--- src/rtl/ov7670_pkg.sv ---
// Shared definitions for the OV7670 capture path: geometry defaults, pixel byte
// layout and capture FSM encoding.
package ov7670_pkg;

    localparam int H_ACTIVE_DEF    = 320;
    localparam int V_ACTIVE_DEF    = 240;
    localparam int ADDR_W_DEF      = 17;
    localparam int SKIP_FRAMES_DEF = 2;

    // The camera sends the high byte of each RGB565 word first
    localparam int PIX_HI_MSB = 15;
    localparam int PIX_HI_LSB = 8;
    localparam int PIX_LO_MSB = 7;
    localparam int PIX_LO_LSB = 0;

    typedef struct packed {
        logic [4:0] red;
        logic [5:0] green;
        logic [4:0] blue;
    } rgb565_t;

    typedef enum logic [1:0] {
        WAIT_VS = 2'd0,
        ACTIVE  = 2'd1,
        END     = 2'd2
    } cap_state_e;

endpackage

--- src/rtl/ov7670_frame_capture_if.sv ---
// Camera pins in, frame-buffer write port and frame strobes out.
interface ov7670_frame_capture_if #(
    parameter int ADDR_W = 17
);
    logic              ivsync;
    logic              ihref;
    logic [7:0]        idata;
    logic [15:0]       opixel;
    logic              opixel_valid;
    logic [ADDR_W-1:0] oaddr;
    logic              oframe_done;
    logic              oframe_err;

    modport master (
        input  ivsync, ihref, idata,
        output opixel, opixel_valid, oaddr, oframe_done, oframe_err
    );

    modport slave (
        output ivsync, ihref, idata,
        input  opixel, opixel_valid, oaddr, oframe_done, oframe_err
    );
endinterface

--- src/rtl/ov7670_sync_edge.sv ---
// Registers VSYNC/HREF once and derives single-cycle rise/fall pulses against a
// second register stage.
module ov7670_sync_edge (
    input  logic iclk,
    input  logic irst_n,
    input  logic ivsync,
    input  logic ihref,
    output logic href_q,
    output logic vsync_rise,
    output logic vsync_fall,
    output logic href_rise,
    output logic href_fall
);

    logic vsync_d_r;
    logic vsync_d2_r;
    logic href_d_r;
    logic href_d2_r;

    // Two-deep sample pipeline for both sync lines
    always_ff @(posedge iclk or negedge irst_n) begin
        if (!irst_n) begin
            vsync_d_r  <= 1'b0;
            vsync_d2_r <= 1'b0;
            href_d_r   <= 1'b0;
            href_d2_r  <= 1'b0;
        end else begin
            vsync_d_r  <= ivsync;
            vsync_d2_r <= vsync_d_r;
            href_d_r   <= ihref;
            href_d2_r  <= href_d_r;
        end
    end

    assign href_q     = href_d_r;
    assign vsync_rise = vsync_d_r & ~vsync_d2_r;
    assign vsync_fall = ~vsync_d_r & vsync_d2_r;
    assign href_rise  = href_d_r & ~href_d2_r;
    assign href_fall  = ~href_d_r & href_d2_r;

endmodule

--- src/rtl/ov7670_frame_capture.sv ---
// OV7670 capture: pairs camera bytes into RGB565 pixels with frame-buffer
// addresses, drops settling frames and reports complete / short frames.
module ov7670_frame_capture
    import ov7670_pkg::*;
#(
    parameter int H_ACTIVE    = H_ACTIVE_DEF,
    parameter int V_ACTIVE    = V_ACTIVE_DEF,
    parameter int ADDR_W      = ADDR_W_DEF,
    parameter int SKIP_FRAMES = SKIP_FRAMES_DEF
) (
    input  logic                   iclk,
    input  logic                   irst_n,
    ov7670_frame_capture_if.master cam
);

    localparam int X_W = $clog2(H_ACTIVE + 1);
    localparam int Y_W = $clog2(V_ACTIVE + 1);
    localparam int S_W = $clog2(SKIP_FRAMES + 2);
    localparam logic [X_W-1:0] X_MAX = X_W'(H_ACTIVE);
    localparam logic [Y_W-1:0] Y_MAX = Y_W'(V_ACTIVE);
    localparam logic [S_W-1:0] S_MAX = S_W'(SKIP_FRAMES);

    logic              href_q_s;
    logic              vsync_rise_s;
    logic              vsync_fall_s;
    logic              href_rise_s;
    logic              href_fall_s;

    cap_state_e        state_r;
    cap_state_e        next_state_s;
    logic [7:0]        data_d_r;
    logic [X_W-1:0]    x_r;
    logic [Y_W-1:0]    y_r;
    logic [S_W-1:0]    skip_cnt_r;
    logic              skip_frame_r;
    logic              phase_r;
    logic [ADDR_W-1:0] addr_cnt_r;
    logic [15:0]       pixel_r;
    logic [ADDR_W-1:0] oaddr_r;
    logic              pixel_valid_r;
    logic              frame_done_r;
    logic              frame_err_r;

    logic              frame_start_s;
    logic              line_end_s;
    logic              capture_s;
    logic              done_s;
    logic              err_s;
    logic              skip_inc_s;
    logic              phase_eff_s;
    logic              emit_s;

    ov7670_sync_edge u_sync_edge (
        .iclk       (iclk),
        .irst_n     (irst_n),
        .ivsync     (cam.ivsync),
        .ihref      (cam.ihref),
        .href_q     (href_q_s),
        .vsync_rise (vsync_rise_s),
        .vsync_fall (vsync_fall_s),
        .href_rise  (href_rise_s),
        .href_fall  (href_fall_s)
    );

    // Capture FSM state register
    always_ff @(posedge iclk or negedge irst_n) begin
        if (!irst_n) begin
            state_r <= WAIT_VS;
        end else begin
            state_r <= next_state_s;
        end
    end

    // Next state and per-cycle control strobes; a vsync rise also closes an open line
    always_comb begin
        next_state_s  = state_r;
        frame_start_s = 1'b0;
        line_end_s    = 1'b0;
        capture_s     = 1'b0;
        done_s        = 1'b0;
        err_s         = 1'b0;
        skip_inc_s    = 1'b0;
        case (state_r)
            WAIT_VS: begin
                if (vsync_fall_s) begin
                    next_state_s  = ACTIVE;
                    frame_start_s = 1'b1;
                end else begin
                    next_state_s = WAIT_VS;
                end
            end
            ACTIVE: begin
                if (vsync_rise_s) begin
                    next_state_s = END;
                    line_end_s   = 1'b1;
                end else begin
                    capture_s  = href_q_s;
                    line_end_s = href_fall_s;
                end
            end
            END: begin
                next_state_s = WAIT_VS;
                if (skip_frame_r) begin
                    skip_inc_s = (skip_cnt_r < S_MAX);
                end else if (y_r == Y_MAX) begin
                    done_s = 1'b1;
                end else begin
                    err_s = 1'b1;
                end
            end
            default: begin
                next_state_s = WAIT_VS;
            end
        endcase
    end

    // The first byte after an href rise is always a high byte, whatever phase was left over
    assign phase_eff_s = href_rise_s ? 1'b0 : phase_r;
    assign emit_s      = capture_s & phase_eff_s & (x_r < X_MAX) & (y_r < Y_MAX) & ~skip_frame_r;

    // Byte pairing, position counters, addresses and registered outputs
    always_ff @(posedge iclk or negedge irst_n) begin
        if (!irst_n) begin
            data_d_r      <= 8'd0;
            x_r           <= '0;
            y_r           <= '0;
            skip_cnt_r    <= '0;
            skip_frame_r  <= 1'b0;
            phase_r       <= 1'b0;
            addr_cnt_r    <= '0;
            pixel_r       <= 16'd0;
            oaddr_r       <= '0;
            pixel_valid_r <= 1'b0;
            frame_done_r  <= 1'b1;
            frame_err_r   <= 1'b0;
        end else begin
            data_d_r      <= cam.idata;
            pixel_valid_r <= emit_s;
            frame_done_r  <= ~done_s;
            frame_err_r   <= err_s;
            if (skip_inc_s) begin
                skip_cnt_r <= skip_cnt_r + S_W'(1);
            end
            if (frame_start_s) begin
                x_r          <= '0;
                y_r          <= '0;
                phase_r      <= 1'b0;
                addr_cnt_r   <= '0;
                oaddr_r      <= '0;
                skip_frame_r <= (skip_cnt_r < S_MAX);
            end else if (line_end_s) begin
                phase_r <= 1'b0;
                if (x_r != '0) begin
                    x_r <= '0;
                    if (y_r < Y_MAX) begin
                        y_r <= y_r + Y_W'(1);
                    end
                end
            end else if (capture_s) begin
                if (!phase_eff_s) begin
                    pixel_r[PIX_HI_MSB:PIX_HI_LSB] <= data_d_r;
                    phase_r                        <= 1'b1;
                end else begin
                    pixel_r[PIX_LO_MSB:PIX_LO_LSB] <= data_d_r;
                    phase_r                        <= 1'b0;
                    if (x_r < X_MAX) begin
                        x_r <= x_r + X_W'(1);
                    end
                end
                if (emit_s) begin
                    oaddr_r    <= addr_cnt_r;
                    addr_cnt_r <= addr_cnt_r + ADDR_W'(1);
                end
            end
        end
    end

    assign cam.opixel       = pixel_r;
    assign cam.opixel_valid = pixel_valid_r;
    assign cam.oaddr        = oaddr_r;
    assign cam.oframe_done  = frame_done_r;
    assign cam.oframe_err   = frame_err_r;

endmodule

--- src/flat_wrapper.sv ---
// flat-port wrapper written by rule: the top's interface ports become plain ports
module ov7670_frame_capture_flat import ov7670_pkg::*;
#(
    parameter int H_ACTIVE    = H_ACTIVE_DEF,
    parameter int V_ACTIVE    = V_ACTIVE_DEF,
    parameter int ADDR_W      = ADDR_W_DEF,
    parameter int SKIP_FRAMES = SKIP_FRAMES_DEF
)
  (iclk, irst_n, cam_ivsync, cam_ihref, cam_idata, cam_opixel, cam_opixel_valid, cam_oaddr, cam_oframe_done, cam_oframe_err);
  ov7670_frame_capture_if #(.ADDR_W(ADDR_W)) cam_i ();
  input  logic iclk;
  input  logic irst_n;
  input wire logic [$bits(cam_i.ivsync)-1:0] cam_ivsync;
  input wire logic [$bits(cam_i.ihref)-1:0] cam_ihref;
  input wire logic [$bits(cam_i.idata)-1:0] cam_idata;
  output wire logic [$bits(cam_i.opixel)-1:0] cam_opixel;
  output wire logic [$bits(cam_i.opixel_valid)-1:0] cam_opixel_valid;
  output wire logic [$bits(cam_i.oaddr)-1:0] cam_oaddr;
  output wire logic [$bits(cam_i.oframe_done)-1:0] cam_oframe_done;
  output wire logic [$bits(cam_i.oframe_err)-1:0] cam_oframe_err;
  assign cam_i.ivsync = cam_ivsync;
  assign cam_i.ihref = cam_ihref;
  assign cam_i.idata = cam_idata;
  assign cam_opixel = cam_i.opixel;
  assign cam_opixel_valid = cam_i.opixel_valid;
  assign cam_oaddr = cam_i.oaddr;
  assign cam_oframe_done = cam_i.oframe_done;
  assign cam_oframe_err = cam_i.oframe_err;
  ov7670_frame_capture #(.H_ACTIVE(H_ACTIVE), .V_ACTIVE(V_ACTIVE), .ADDR_W(ADDR_W), .SKIP_FRAMES(SKIP_FRAMES)) u_core (.iclk(iclk), .irst_n(irst_n), .cam(cam_i));
endmodule
--- config.mk ---
export PLATFORM = asap7
export DESIGN_NAME = ov7670_frame_capture_flat
export DESIGN_NICKNAME = d
export VERILOG_FILES = /design/src/rtl/ov7670_pkg.sv /design/src/rtl/ov7670_frame_capture_if.sv /design/src/rtl/ov7670_sync_edge.sv /design/src/rtl/ov7670_frame_capture.sv /design/src/flat_wrapper.sv
export SDC_FILE = /design/constraint.sdc
export NUM_CORES = 1
export LEC_CHECK = 0
export BUFFER_PORTS_ARGS = -buffer_cell BUFx2_ASAP7_75t_R
export CORE_MARGIN = 2.5
export CORE_UTILIZATION = 65
export CORNER = TC
export CTS_BUF_LIST = BUFx8_ASAP7_75t_R
export CTS_CLUSTER_DIAMETER = 20
export DETAILED_ROUTE_END_ITERATION = 8
export PLACE_DENSITY_LB_ADDON = 0.25
export SYNTH_ARGS = -nofsm -noshare
export SYNTH_HDL_FRONTEND = slang
export SYNTH_SLANG_ARGS = --single-unit
--- constraint.sdc ---
# times in ps, capacitances in fF
create_clock -name iclk -period 715 [get_ports iclk]
set_input_delay 71.5 -clock iclk [delete_from_list [all_inputs] [get_ports iclk]]
set_output_delay 71.5 -clock iclk [all_outputs]
set_load 3 [all_outputs]
==> Yosys cells after proc, flatten, opt, wreduce, memory -nomap -nowiden <==
Cells that the tools add are included.
{ "op_classes": {"add_sub_neg": 4, "multipliers": 0, "div_mod_pow": 0, "order_cmp": 3, "n_eq_ne": 6, "n_shift": 0, "n_mux": 40, "bitwise_logic": 17, "reduce_logical": 15} }
{ "ops": {"columns": ["cell", "n"], "rows": [
  ["$mux W17", 8],
  ["$mux W9", 6],
  ["$mux W8", 4],
  ["$mux W1", 20],
  ["$add A17 B1 Y17 const B", 1],
  ["$reduce_and A4 Y1", 3],
  ["$reduce_bool A2 Y1", 5],
  ["$add A9 B1 Y9 const B", 1],
  ["$lt A9 B9 Y1 const B", 1],
  ["$not A1 Y1", 9],
  ["$reduce_bool A3 Y1", 3],
  ["$reduce_bool A9 Y1", 1],
  ["$add A8 B1 Y8 const B", 1],
  ["$and A1 B1 Y1", 8],
  ["$eq A8 B8 Y1 const B", 1],
  ["$lt A8 B8 Y1 const B", 1],
  ["$reduce_and A3 Y1", 2],
  ["$pmux W2 S2", 1],
  ["$ne A3 B2 Y1 const B", 1],
  ["$add A2 B1 Y2 const B", 1],
  ["$eq A2 B1 Y1 const B", 1],
  ["$eq A2 B2 Y1 const B", 1],
  ["$logic_not A2 Y1", 1],
  ["$lt A2 B2 Y1 const B", 1],
  ["other kinds (3)", 3]
]} }
{ "totals": {"reg_bits": 88, "latch_bits": 0, "mem_bits_rw": 0, "mem_bits_ro": 0, "in_bits": 12, "n_memories": 0} }

==> Depth between registers and ports, before layout <==
Gate-level depths: netlist of the first run.
{ "depth": {"ltp_word": 12, "mapped_depth": 9, "depth_no_buf": 6} }

==> Hierarchy <==
A second synthesis of the first run with hierarchy kept.
{ "unflattened": {"cells_unflattened": 399, "area_unflattened_um2": 61.907} }
{ "by_module_without_submodules": {"columns": ["module", "n_inst", "cells_per_inst", "area_each_um2", "seq_area_each_um2"], "rows": [
  ["ov7670_frame_capture", 1, 388, 59.705, 31.843],
  ["ov7670_sync_edge", 1, 11, 2.202, 1.516]
]} }

==> Worst setup path before layout of the first run <==
No wires, ideal clock.
{ "synth_path": {"kind": "register to register", "from": "reg u_core.addr_cnt_r[2]", "to": "reg u_core.addr_cnt_r[14]", "arrival_ps": 287.6, "required_time_ps": 692.5, "path_slack_ps": 405.0, "stages_incl_launch_ff": 6, "period_less_slack_ps": 310.0, "cell_sequence": "DFFASRHQNx1 > OR4x2 > OR5x1 > OR3x1 > OR4x1 > NAND2x1"} }
{ "synth_between": {"elab_chain_cells": 5} }
{ "synth_lines": {"columns": ["element", "line_no", "text"], "rows": [
  ["from (decl)", "ov7670_frame_capture.sv:37", "logic [ADDR_W-1:0] addr_cnt_r;"],
  ["from (signal assigned)", "ov7670_frame_capture.sv:172", "addr_cnt_r <= addr_cnt_r + ADDR_W'(1);"],
  ["$add A17 B1 Y17", "ov7670_frame_capture.sv:172", null],
  ["$mux W17", "ov7670_frame_capture.sv:170", "if (emit_s) begin"],
  ["$mux W17", "ov7670_frame_capture.sv:159", "end else if (capture_s) begin"],
  ["$mux W17", "ov7670_frame_capture.sv:151", "end else if (line_end_s) begin"],
  ["$mux W17", "ov7670_frame_capture.sv:144", "if (frame_start_s) begin"]
]} }
Every way passes these cells. The select of a mux whose other input is x is not followed.
A chain may end at the register's enable or synchronous reset.

==> Worst setup path in the final report of the first run <==
{ "layout_path": {"from": "reg u_core.state_r[1]", "to": "reg u_core.addr_cnt_r[13]"} }
{ "layout_between": {"elab_chain_cells": 8, "word_cells_on_any_way": 14, "classes_between": "eq/ne (2); mux (4); bitwise (4); reduce/logical (4)"} }
{ "layout_lines": {"columns": ["element", "line_no", "text"], "rows": [
  ["from (decl)", "ov7670_frame_capture.sv:29", "cap_state_e state_r;"],
  ["from (signal assigned)", "ov7670_frame_capture.sv:70", "state_r <= next_state_s;"],
  ["$eq A2 B1 Y1", "ov7670_frame_capture.sv:83", "case (state_r)"],
  ["$mux W1", "ov7670_frame_capture.sv:83", null],
  ["$and A1 B1 Y1 (4 in a row)", "ov7670_frame_capture.sv:119", "assign emit_s = capture_s & phase_eff_s & (x_r < X_MAX) & (y_r < Y_MAX) & ~skip_frame_r;"],
  ["$reduce_bool A2 Y1 (no line)", null, null],
  ["$reduce_and A3 Y1 (no line)", null, null]
]} }
Parallel ways exist; a longest one is shown, timed or not.

==> flow_summary.ini, run 1 <==
[run_status]
run_status = completed

[detailed_routing]
wirelength_um = 1190
route.detailed.drc = 0
routed_via_density = 7.02
detailedRoute.firstIterationViolations = 182
post_drt_wl_per_cell_um = 1.92
drt_pre_antenna_iters = 4
drtAntennaViolNets = 0
num_vias = 4344

[global_route]
groute.usage.overall = 0.0669
first_pass_grt_wire_length_um = 1920
via_count_of_the_first_global_routing_pass = 3889
globalRoute.totalOverflow = 0
grt_start_max_net_pins = 48

[placed_design]
place_inst = 603
place.port_buffers = 47
place_congestion = 0.566
hpwl_um = 838

[synthesis]
netlist_instances = 415
synth_top_cells_by_area = DFFASRHQNx1_ASAP7_75t_R, OR3x1_ASAP7_75t_R, OAI21x1_ASAP7_75t_R
synth.lib_cells_used.distinct = 33
yosys_warnings = 1
netlist_area_um2 = 62.0
syn-mean-instance-area_um2 = 0.149
post-synth-top-area-fraction = 0.538
synth.ff_latch_count = 88
synth_area_leader_cell = DFFASRHQNx1_ASAP7_75t_R
ys_dominant_reg_cell = DFFASRHQNx1_ASAP7_75t_R
async_reset_ff_frac = 1.00
seq_area_frac_synth = 0.538

[power_and_ir_drop]
clockPowerShare = 0.325
p_comb_frac = 0.249
p_leak_nw = 49.2
cell_internal_pwr_uw = 208
seq_power_share = 0.425
power_per_cell_area_nw_per_um2 = 4400
power_switching_uw = 112
ir_worst_vdd_mv = 1.91
share_of_total_power_consumed_by_net_switching = 0.350

[clocking]
post-cts-setup-buffers = 0
max-clock-path-buffers = 2
cts.reportedPaths.clkPinSlew_ps = 20
cts.sinks = 88
ctsHtreeMaxLevel = 3
cts_root_buffer = BUFx8_ASAP7_75t_R
clkLatencyLatePin_ps = 55
hold_buffer_count_at_cts = 0
cts.repair.resized = 0
cts_inserted_buffers = 9
cts_tree = built

[timing]
relSlewSlack = 0.342
fin_setup_tns_ps = 0
setup_viol = 0
period_needed_ps = 467
grt_setup_unrepaired = no
layout_worst_path_cycle_share = 0.653
clock-skew-final_ps = 4.20
final_max_slew_viol_count = 0
hold-worst-slack_ps = 15.5
max_freq_mhz = 2140
timing_worst_slew_pin_value_ps = 210
finalHoldViolCount = 0

[layout]
nets = 556
layout.filler_cells = 411
layout.cells.most_common_list = DFFASRHQNx1_ASAP7_75t_R, TIEHIx1_ASAP7_75t_R, INVx1_ASAP7_75t_R
insertedDiodeCount = 0
fin_util = 0.791
fraction_of_layout_cells_with_a_size_suffix_above_1 = 0.230
layout-area-overhead-vs-synth_pct = 17.2
instances_no_fill = 619

[die]
starting_density = 0.675
coreArea_um2 = 91.9
die_h_um = 14.8
boundaryPins = 48
total_die_area_um2 = 218
dieWidth_um = 14.8
num_rows = 35

[setup_path]
worstSetupStartpointType = register
crit_fanout = 30
worstSetupPathType = register to register
endpoint_kind = register
critPathArrivalTime_ps = 503
path_cells = INVx2 > OR3x1 > OR5x1 > BUFx3 > INVx1 > AND4x1 > AO21x1
critical-path-slowest-cell = INVx1_ASAP7_75t_R
cp.required_ps = 752
critical_path_buf_inv_count = 3
timing.critical_path.max_delay_family = buffers and inverters
critical_path.max_stage_delay_ps = 119

[hold_path]
timing.hold.worst.class = primary input to register

[run]
max-cap-violations = 0
## power by group through the flow
| stage | clock (mW) | sequential [mW] | combinational [mW] |
|---|---|---|---|
| 2_1_floorplan | 0 | 0.137 | 0.0577 |
| 3_3_place_gp | 0 | 0.138 | 0.0790 |
| 3_5_place_dp | 0 | 0.139 | 0.0798 |
| 4_1_cts | 0.104 | 0.136 | 0.0805 |
| 5_1_grt | 0.109 | 0.137 | 0.0842 |
| 6_report | 0.104 | 0.136 | 0.0797 |
## cell usage after synthesis (9+ instances only)
cell type and count:
OR4x1_ASAP7_75t_R 12, NOR2x1_ASAP7_75t_R 14, OA21x2_ASAP7_75t_R 24, AO21x1_ASAP7_75t_R 21
INVx1_ASAP7_75t_R 62, AND5x1_ASAP7_75t_R 9, NAND2x1_ASAP7_75t_R 23, DFFASRHQNx1_ASAP7_75t_R 88
AND4x1_ASAP7_75t_R 9, AND2x2_ASAP7_75t_R 15, OR3x1_ASAP7_75t_R 37, AND3x1_ASAP7_75t_R 18
OAI21x1_ASAP7_75t_R 26, BUFx2_ASAP7_75t_R 14
## final cells by class
type	instances	area, um2	share of cell area
repair buffers	49	3.60	0.0496
well taps	70	2.04	0.0281
inverters	64	2.83	0.0389
clock buffers	9	1.57	0.0217
flip-flops and latches	88	33.4	0.459
tie cells	88	3.85	0.0530
multi-input cells	244	24.3	0.335
clock inverters	7	1.06	0.0147
## worst paths after layout
| check | from | to | slack (ps) | cells after the start |
|---|---|---|---|---|
| setup / recovery | u_core.state_r[1] | u_core.addr_cnt_r[13] | 248 | 7 |
| min in group asynchronous | irst_n | u_core.cam.opixel[2] | 43 | 1 |
| hold / removal | cam_idata[6] | u_core.data_d_r[6] | 16 | 1 |
| max in group asynchronous | irst_n | u_core.addr_cnt_r[5] | 532 | 2 |
| hold reg to reg | u_core.skip_cnt_r[1] | u_core.skip_cnt_r[1] | 60 | 1 |
| setup reg to reg | u_core.state_r[1] | u_core.addr_cnt_r[13] | 248 | 7 |
## kinds of logic (layout without fill, tap and decap cells)
group / after synthesis / count (layout) / synth area share
and+or+nand+nor: 152 / 152 / 0.229
adders and majority gates: 1 / 1 / 0.00212
buffers and inverters: 82 / 129 / 0.0687
other: 1 / 88 / 0.000706
DFF: 88 / 88 / 0.538
xor gates and xnor gates: 3 / 3 / 0.00776
AOI/OAI and AO/OA: 88 / 88 / 0.153
## worst reg2reg max path, stage by stage (launching register included)
cell and delay [ps]:
DFFASRHQNx1_ASAP7_75t_R 86, INVx2_ASAP7_75t_R 25, OR3x1_ASAP7_75t_R 42, OR5x1_ASAP7_75t_R 46, BUFx3_ASAP7_75t_R 47, INVx1_ASAP7_75t_R 125
AND4x1_ASAP7_75t_R 60, AO21x1_ASAP7_75t_R 18
## through the flow
stage / setup WS [ps] / cell area, um2 / power (mW)
finish: 248 / 72.6 / 0.320
floorplan: 405 / 65.8 / 0.195
detailed placement: 263 / 70.0 / 0.219
global route: 239 / 72.6 / 0.331
CTS: 255 / 72.6 / 0.321
global placement: 269 / 70.0 / 0.217
## state kept, by name, indices dropped and copies added (netlist names), 2 cells and up
name and cells:
u_core.cam.opixel 16, u_core.data_d_r 8, u_core.addr_cnt_r 17, u_core.cam.oaddr 17, u_core.skip_cnt_r 2, u_core.x_r 9
u_core.state_r 2, u_core.y_r 8
## layer usage
layer  share of wire  wire [um]  vias up  global-route usage
M7                 0          0        -                   0
M6                 0          0        0                   0
M5             0.029         35        0              0.0209
M4              0.12        142       42              0.0163
M3              0.51        610      362               0.134
M2              0.34        401     2360               0.154
M1                 -          -     1580                   -
No activity file was read; power rests on OpenSTA's default activity.
==> run 2: changes to the inputs <==
Settings changed: ABC_AREA from default to 1, CORE_UTILIZATION 65 to 55.
Clock period 715 ps to 410 ps, I/O delays scaled along.
==> flow_summary.ini, run 2 <==
[clocking]
cts_inserted_buffers = 9
ctsHtreeMaxLevel = 3
cts_tree = built
hold_buffer_count_at_cts = 10
post-cts-setup-buffers = 0
cts.reportedPaths.clkPinSlew_ps = 17
clkLatencyLatePin_ps = 55
max-clock-path-buffers = 2
cts.sinks = 88
cts_root_buffer = BUFx8_ASAP7_75t_R
cts.repair.resized = 0

[synthesis]
async_reset_ff_frac = 1.00
synth.lib_cells_used.distinct = 32
netlist_instances = 455
ys_dominant_reg_cell = DFFASRHQNx1_ASAP7_75t_R
syn-mean-instance-area_um2 = 0.147
netlist_area_um2 = 67.0
post-synth-top-area-fraction = 0.498
synth_top_cells_by_area = DFFASRHQNx1_ASAP7_75t_R, NAND2x1_ASAP7_75t_R, OAI21x1_ASAP7_75t_R
yosysMostFrequentCell = DFFASRHQNx1_ASAP7_75t_R
yosys_warnings = 1
synth_top_cells_by_count = DFFASRHQNx1_ASAP7_75t_R, INVx1_ASAP7_75t_R, NAND2x1_ASAP7_75t_R
seq_area_frac_synth = 0.498
synth_area_leader_cell = DFFASRHQNx1_ASAP7_75t_R
synth.ff_latch_count = 88

[timing]
layout_worst_path_cycle_share = 0.843
setup_slack_ps = 64.4
finalHoldViolCount = 0
grt_setup_unrepaired = no
fin_setup_tns_ps = 0
hold-worst-slack_ps = 2.25
timing_worst_slew_pin_value_ps = 201
max_freq_mhz = 2890
setup_viol = 0
relSlewSlack = 0.373
final_max_slew_viol_count = 0
period_needed_ps = 346
clock-skew-final_ps = 3.10

[detailed_routing]
routed_via_density = 6.11
drt_pre_antenna_iters = 3
num_vias = 4197
post_drt_wl_per_cell_um = 1.66
detailedRoute.firstIterationViolations = 108
drtAntennaViolNets = 0
route.detailed.drc = 0
wirelength_um = 1140

[die]
dieWidth_um = 16.0
coreArea_um2 = 118
total_die_area_um2 = 257
die_h_um = 16.0
starting_density = 0.566
num_rows = 40
boundaryPins = 48

[setup_path]
critPathArrivalTime_ps = 391
reg2reg_slack_ps = 64
endpoint_kind = register
timing.critical_path.max_delay_family = simple AND/OR/NAND/NOR gates
critPathLaunch = u_core.x_r[6]
path_cells = NAND2x1 > AND2x2 > NOR3x1 > NAND2x1 > INVx2 > NAND2x1 > OAI21x1
r2r_cells = 7
crit_fanout = 10
critPathMostFrequentCell = NAND2x1_ASAP7_75t_R
critical_path_buf_inv_count = 1
worst_r2r_endpoint = u_core.cam.oaddr[0]
critical_path.reg2reg.startpoint = u_core.x_r[6]
cp.required_ps = 456
worstSetupPathType = register to register
critical_path.max_stage_delay_ps = 82
worstSetupStartpointType = register
critical-path-slowest-cell = DFFASRHQNx1_ASAP7_75t_R

[placed_design]
pre_cts_ws_ps = 64.9
hpwl_um = 854
place.port_buffers = 47
place_inst = 662
place_congestion = 0.527

[layout]
instances_no_fill = 687
layout.cells.most_common_list = DFFASRHQNx1_ASAP7_75t_R, TIEHIx1_ASAP7_75t_R, INVx1_ASAP7_75t_R
nets = 615
layout-area-overhead-vs-synth_pct = 18.0
insertedDiodeCount = 0
fraction_of_layout_cells_with_a_size_suffix_above_1 = 0.189

[power_and_ir_drop]
p_comb_frac = 0.300
seq_power_share = 0.406
share_of_total_power_consumed_by_net_switching = 0.361
cell_internal_pwr_uw = 388
power_switching_uw = 219
p_leak_nw = 53.8
power_per_cell_area_nw_per_um2 = 7670
ir_worst_vdd_mv = 4.88
clockPowerShare = 0.294

[global_route]
globalRoute.totalOverflow = 0
groute.usage.overall = 0.0556
grt_start_max_net_pins = 48
via_count_of_the_first_global_routing_pass = 4010
first_pass_grt_wire_length_um = 1920

[hold_path]
timing.hold.worst.class = primary input to asynchronous set/reset pin

[run_status]
run_status = completed

[run]
max-cap-violations = 0
run 2: through the flow:
stage	util	instance area [um2]	total power [mW]
after floorplan	-	70.8	0.384
after global routing	0.668	79.1	0.631
final	0.668	79.1	0.607
after global placement	0.644	76.2	0.431
after detailed placement	0.644	76.2	0.434
after CTS	0.668	79.1	0.613
run 2: routing by layer:
layer  global-route usage  up-vias  routed length [um]  part of all wire
M5                 0.0238        0                  49             0.043
M3                  0.110      197                 588              0.51
M7                      0        -                   0                 0
M6                      0        0                   0                 0
M4                 0.0167       48                  83             0.073
M1                      -     1646                   -                 -
M2                  0.121     2306                 422              0.37
run 2: logic make-up after synthesis:
logic type             synth area share
flip-flops                        0.498
AND/OR/NAND/NOR                   0.230
XOR/XNOR                         0.0144
buffers and inverters            0.0731
other                          0.000653
AO/OA/AOI/OAI                     0.184
run 2: power by group through the flow:
stage | registers (mW) | logic (mW) | clock network, mW
final | 0.246 | 0.182 | 0.179
after global routing | 0.249 | 0.193 | 0.189
after CTS | 0.247 | 0.185 | 0.181
after detailed placement | 0.251 | 0.183 | 0
after global placement | 0.251 | 0.181 | 0
after floorplan | 0.249 | 0.135 | 0
run 2: final cells by class:
class,instances,area [um2]
Multi-Input combinational cell,269,28.7
Inverter,83,3.78
Clock inverter,4,0.248
Tie cell,88,3.85
Timing Repair Buffer,64,4.90
Sequential cell,88,33.4
Tap cell,80,2.33
Fill cell,617,39.3
Clock buffer,11,1.92
run 2: worst max-delay path by stage:
stage	end	cells past startpoint
2_1_floorplan	u_core.cam.oaddr[0]	8
3_3_place_gp	u_core.cam.oaddr[0]	7
3_5_place_dp	u_core.cam.oaddr[0]	7
4_1_cts	u_core.cam.oaddr[0]	7
5_1_grt	u_core.cam.oaddr[0]	7
6_report	u_core.cam.oaddr[0]	7
==> run 3: changes to the inputs <==
Settings changed: ABC_AREA 1 to 0, CORE_UTILIZATION 55 to 61.
Clock period 410 ps to 340 ps, I/O delays scaled along.
==> flow_summary.ini, run 3 (synthesized netlist as in run 1, its figures left out) <==
[timing]
setup_viol = 0
fin_setup_tns_ps = 0
finalHoldViolCount = 2
relSlewSlack = 0.466
max_freq_mhz = 3120
layout_worst_path_cycle_share = 0.942
hold-worst-slack_ps = -0.235
setup_slack_ps = 19.8
period_needed_ps = 320
clock-skew-final_ps = 4.46
timing_worst_slew_pin_value_ps = 171
final_max_slew_viol_count = 0
grt_setup_unrepaired = no

[clocking]
cts_root_buffer = BUFx8_ASAP7_75t_R
post-cts-setup-buffers = 0
ctsHtreeMaxLevel = 3
cts_inserted_buffers = 9
cts.sinks = 88
clkLatencyLatePin_ps = 55
max-clock-path-buffers = 2
cts_tree = built
cts.reportedPaths.clkPinSlew_ps = 19

[placed_design]
pre_cts_ws_ps = 23.7
place_congestion = 0.534
hpwl_um = 895
place.port_buffers = 47

[power_and_ir_drop]
ir_worst_vdd_mv = 5.41
total_power_uw = 666
power_per_cell_area_nw_per_um2 = 8810
p_leak_nw = 54.6

[detailed_routing]
drtAntennaViolNets = 0
drt_pre_antenna_iters = 4
post_drt_wl_per_cell_um = 1.86
m4_routed_wirelength_um = 141
routed_via_density = 6.80
num_vias = 4511
routedLengthm2_um = 444
dr_wl_m3_um = 619
detailedRoute.firstIterationViolations = 140
route.detailed.drc = 0
wirelength_um = 1230

[die]
starting_density = 0.638
coreArea_um2 = 97.1
die_h_um = 15.1
dieWidth_um = 15.1
boundaryPins = 48
total_die_area_um2 = 227
num_rows = 36

[setup_path]
crit_fanout = 29
worstSetupStartpointType = register
critPathArrivalTime_ps = 370
critical_path.reg2reg.startpoint = u_core.phase_r
cp.required_ps = 389
critPathLaunch = u_core.phase_r
r2r_cells = 6
cp-endpoint = u_core.addr_cnt_r[1]
endpoint_kind = register
reg2reg_slack_ps = 20
worst_r2r_endpoint = u_core.addr_cnt_r[1]
worstSetupPathType = register to register

[run]
max-cap-violations = 0

[layout]
insertedDiodeCount = 0
layout-area-overhead-vs-synth_pct = 22.1
layout.cells.most_common_list = DFFASRHQNx1_ASAP7_75t_R, TIEHIx1_ASAP7_75t_R, BUFx2_ASAP7_75t_R
nets = 599
fraction_of_layout_cells_with_a_size_suffix_above_1 = 0.283
layout.filler_cells = 447

[global_route]
first_pass_grt_wire_length_um = 2030
grt_start_max_net_pins = 36
groute.usage.overall = 0.0668
globalRoute.totalOverflow = 0
via_count_of_the_first_global_routing_pass = 4109

[run_status]
run_status = finished with violations
violated_checks = hold timing

[hold_path]
timing.hold.worst.class = primary input to asynchronous set/reset pin
## run 3: cell types whose count changed in the layout (fill, tap and decap cells not counted), sizes merged, moves of 13 or more
cell / before / now
NOR2: 49 / 14
BUF: 75 / 101
OR4: 1 / 14
OA21: 11 / 24
AOI21: 21 / 5
OAI22: 16 / 0
OR3: 3 / 37
INV: 87 / 70
NAND2: 62 / 23
## run 3: worst min path at each step
stage / to / startpoint / slack, ps / depth (start not counted)
after CTS: u_core.x_r[2] / irst_n / 7 / 1
after global routing: u_core.x_r[6] / irst_n / 0.9 / 1
after global placement: u_core.u_sync_edge.href_q / cam_ihref / 39 / 1
final: u_core.x_r[2] / irst_n / -0.2 / 1
after detailed placement: u_core.data_d_r[5] / cam_idata[5] / 40 / 1
after floorplan: u_core.cam.oframe_done / irst_n / 7 / 0
## run 3: report_power, final
part	switching, mW	internal (mW)	total [mW]
Clock	0.107	0.0972	0.205
Sequential	0.0206	0.264	0.284
Combinational	0.0998	0.0773	0.177
## run 3: worst max-delay path: stages (launching register included)
cell	delay, ps
DFFASRHQNx1_ASAP7_75t_R	70
OR2x2_ASAP7_75t_R	32
AO21x1_ASAP7_75t_R	27
OR5x1_ASAP7_75t_R	51
BUFx3_ASAP7_75t_R	50
OA211x2_ASAP7_75t_R	52
AO21x1_ASAP7_75t_R	22
## run 3: through the flow
step	hold slack, ps	util	std cells	area, um2
6_report	-0.235	0.779	663	75.7
5_1_grt	0.897	0.779	663	75.7
4_1_cts	7.00	0.779	663	75.7
3_5_place_dp	39.6	0.743	628	72.2
3_3_place_gp	39.5	0.743	628	72.2
2_1_floorplan	7.33	-	502	65.8
## run 3: final cells by class
class                   instances  area, um2  area share
clock buffers                   9       1.57      0.0208
clock inverters                 6      0.452     0.00597
inverters                      64       2.83      0.0374
multi-input cells             244       24.3       0.321
flip-flops and latches         88       33.4       0.441
well taps                      72       2.10      0.0278
tie cells                      88       3.85      0.0509
repair buffers                 92       7.19      0.0950
## run 3: timing repair
action / 4_1_cts / 5_1_grt
endpoints found under the hold margin: 10 / 0
gates resized for setup: 0 / 0
setup endpoints to repair: 0 / 0
hold buffers: 20 / 0
## run 3: layer usage
layer | vias up | share of wire | global-route usage
M1 | 1665 | - | -
M4 | 35 | 0.11 | 0.0202
M7 | - | 0 | 0
M3 | 344 | 0.50 | 0.137
M5 | 0 | 0.023 | 0.0165
M6 | 0 | 0 | 0
M2 | 2467 | 0.36 | 0.151
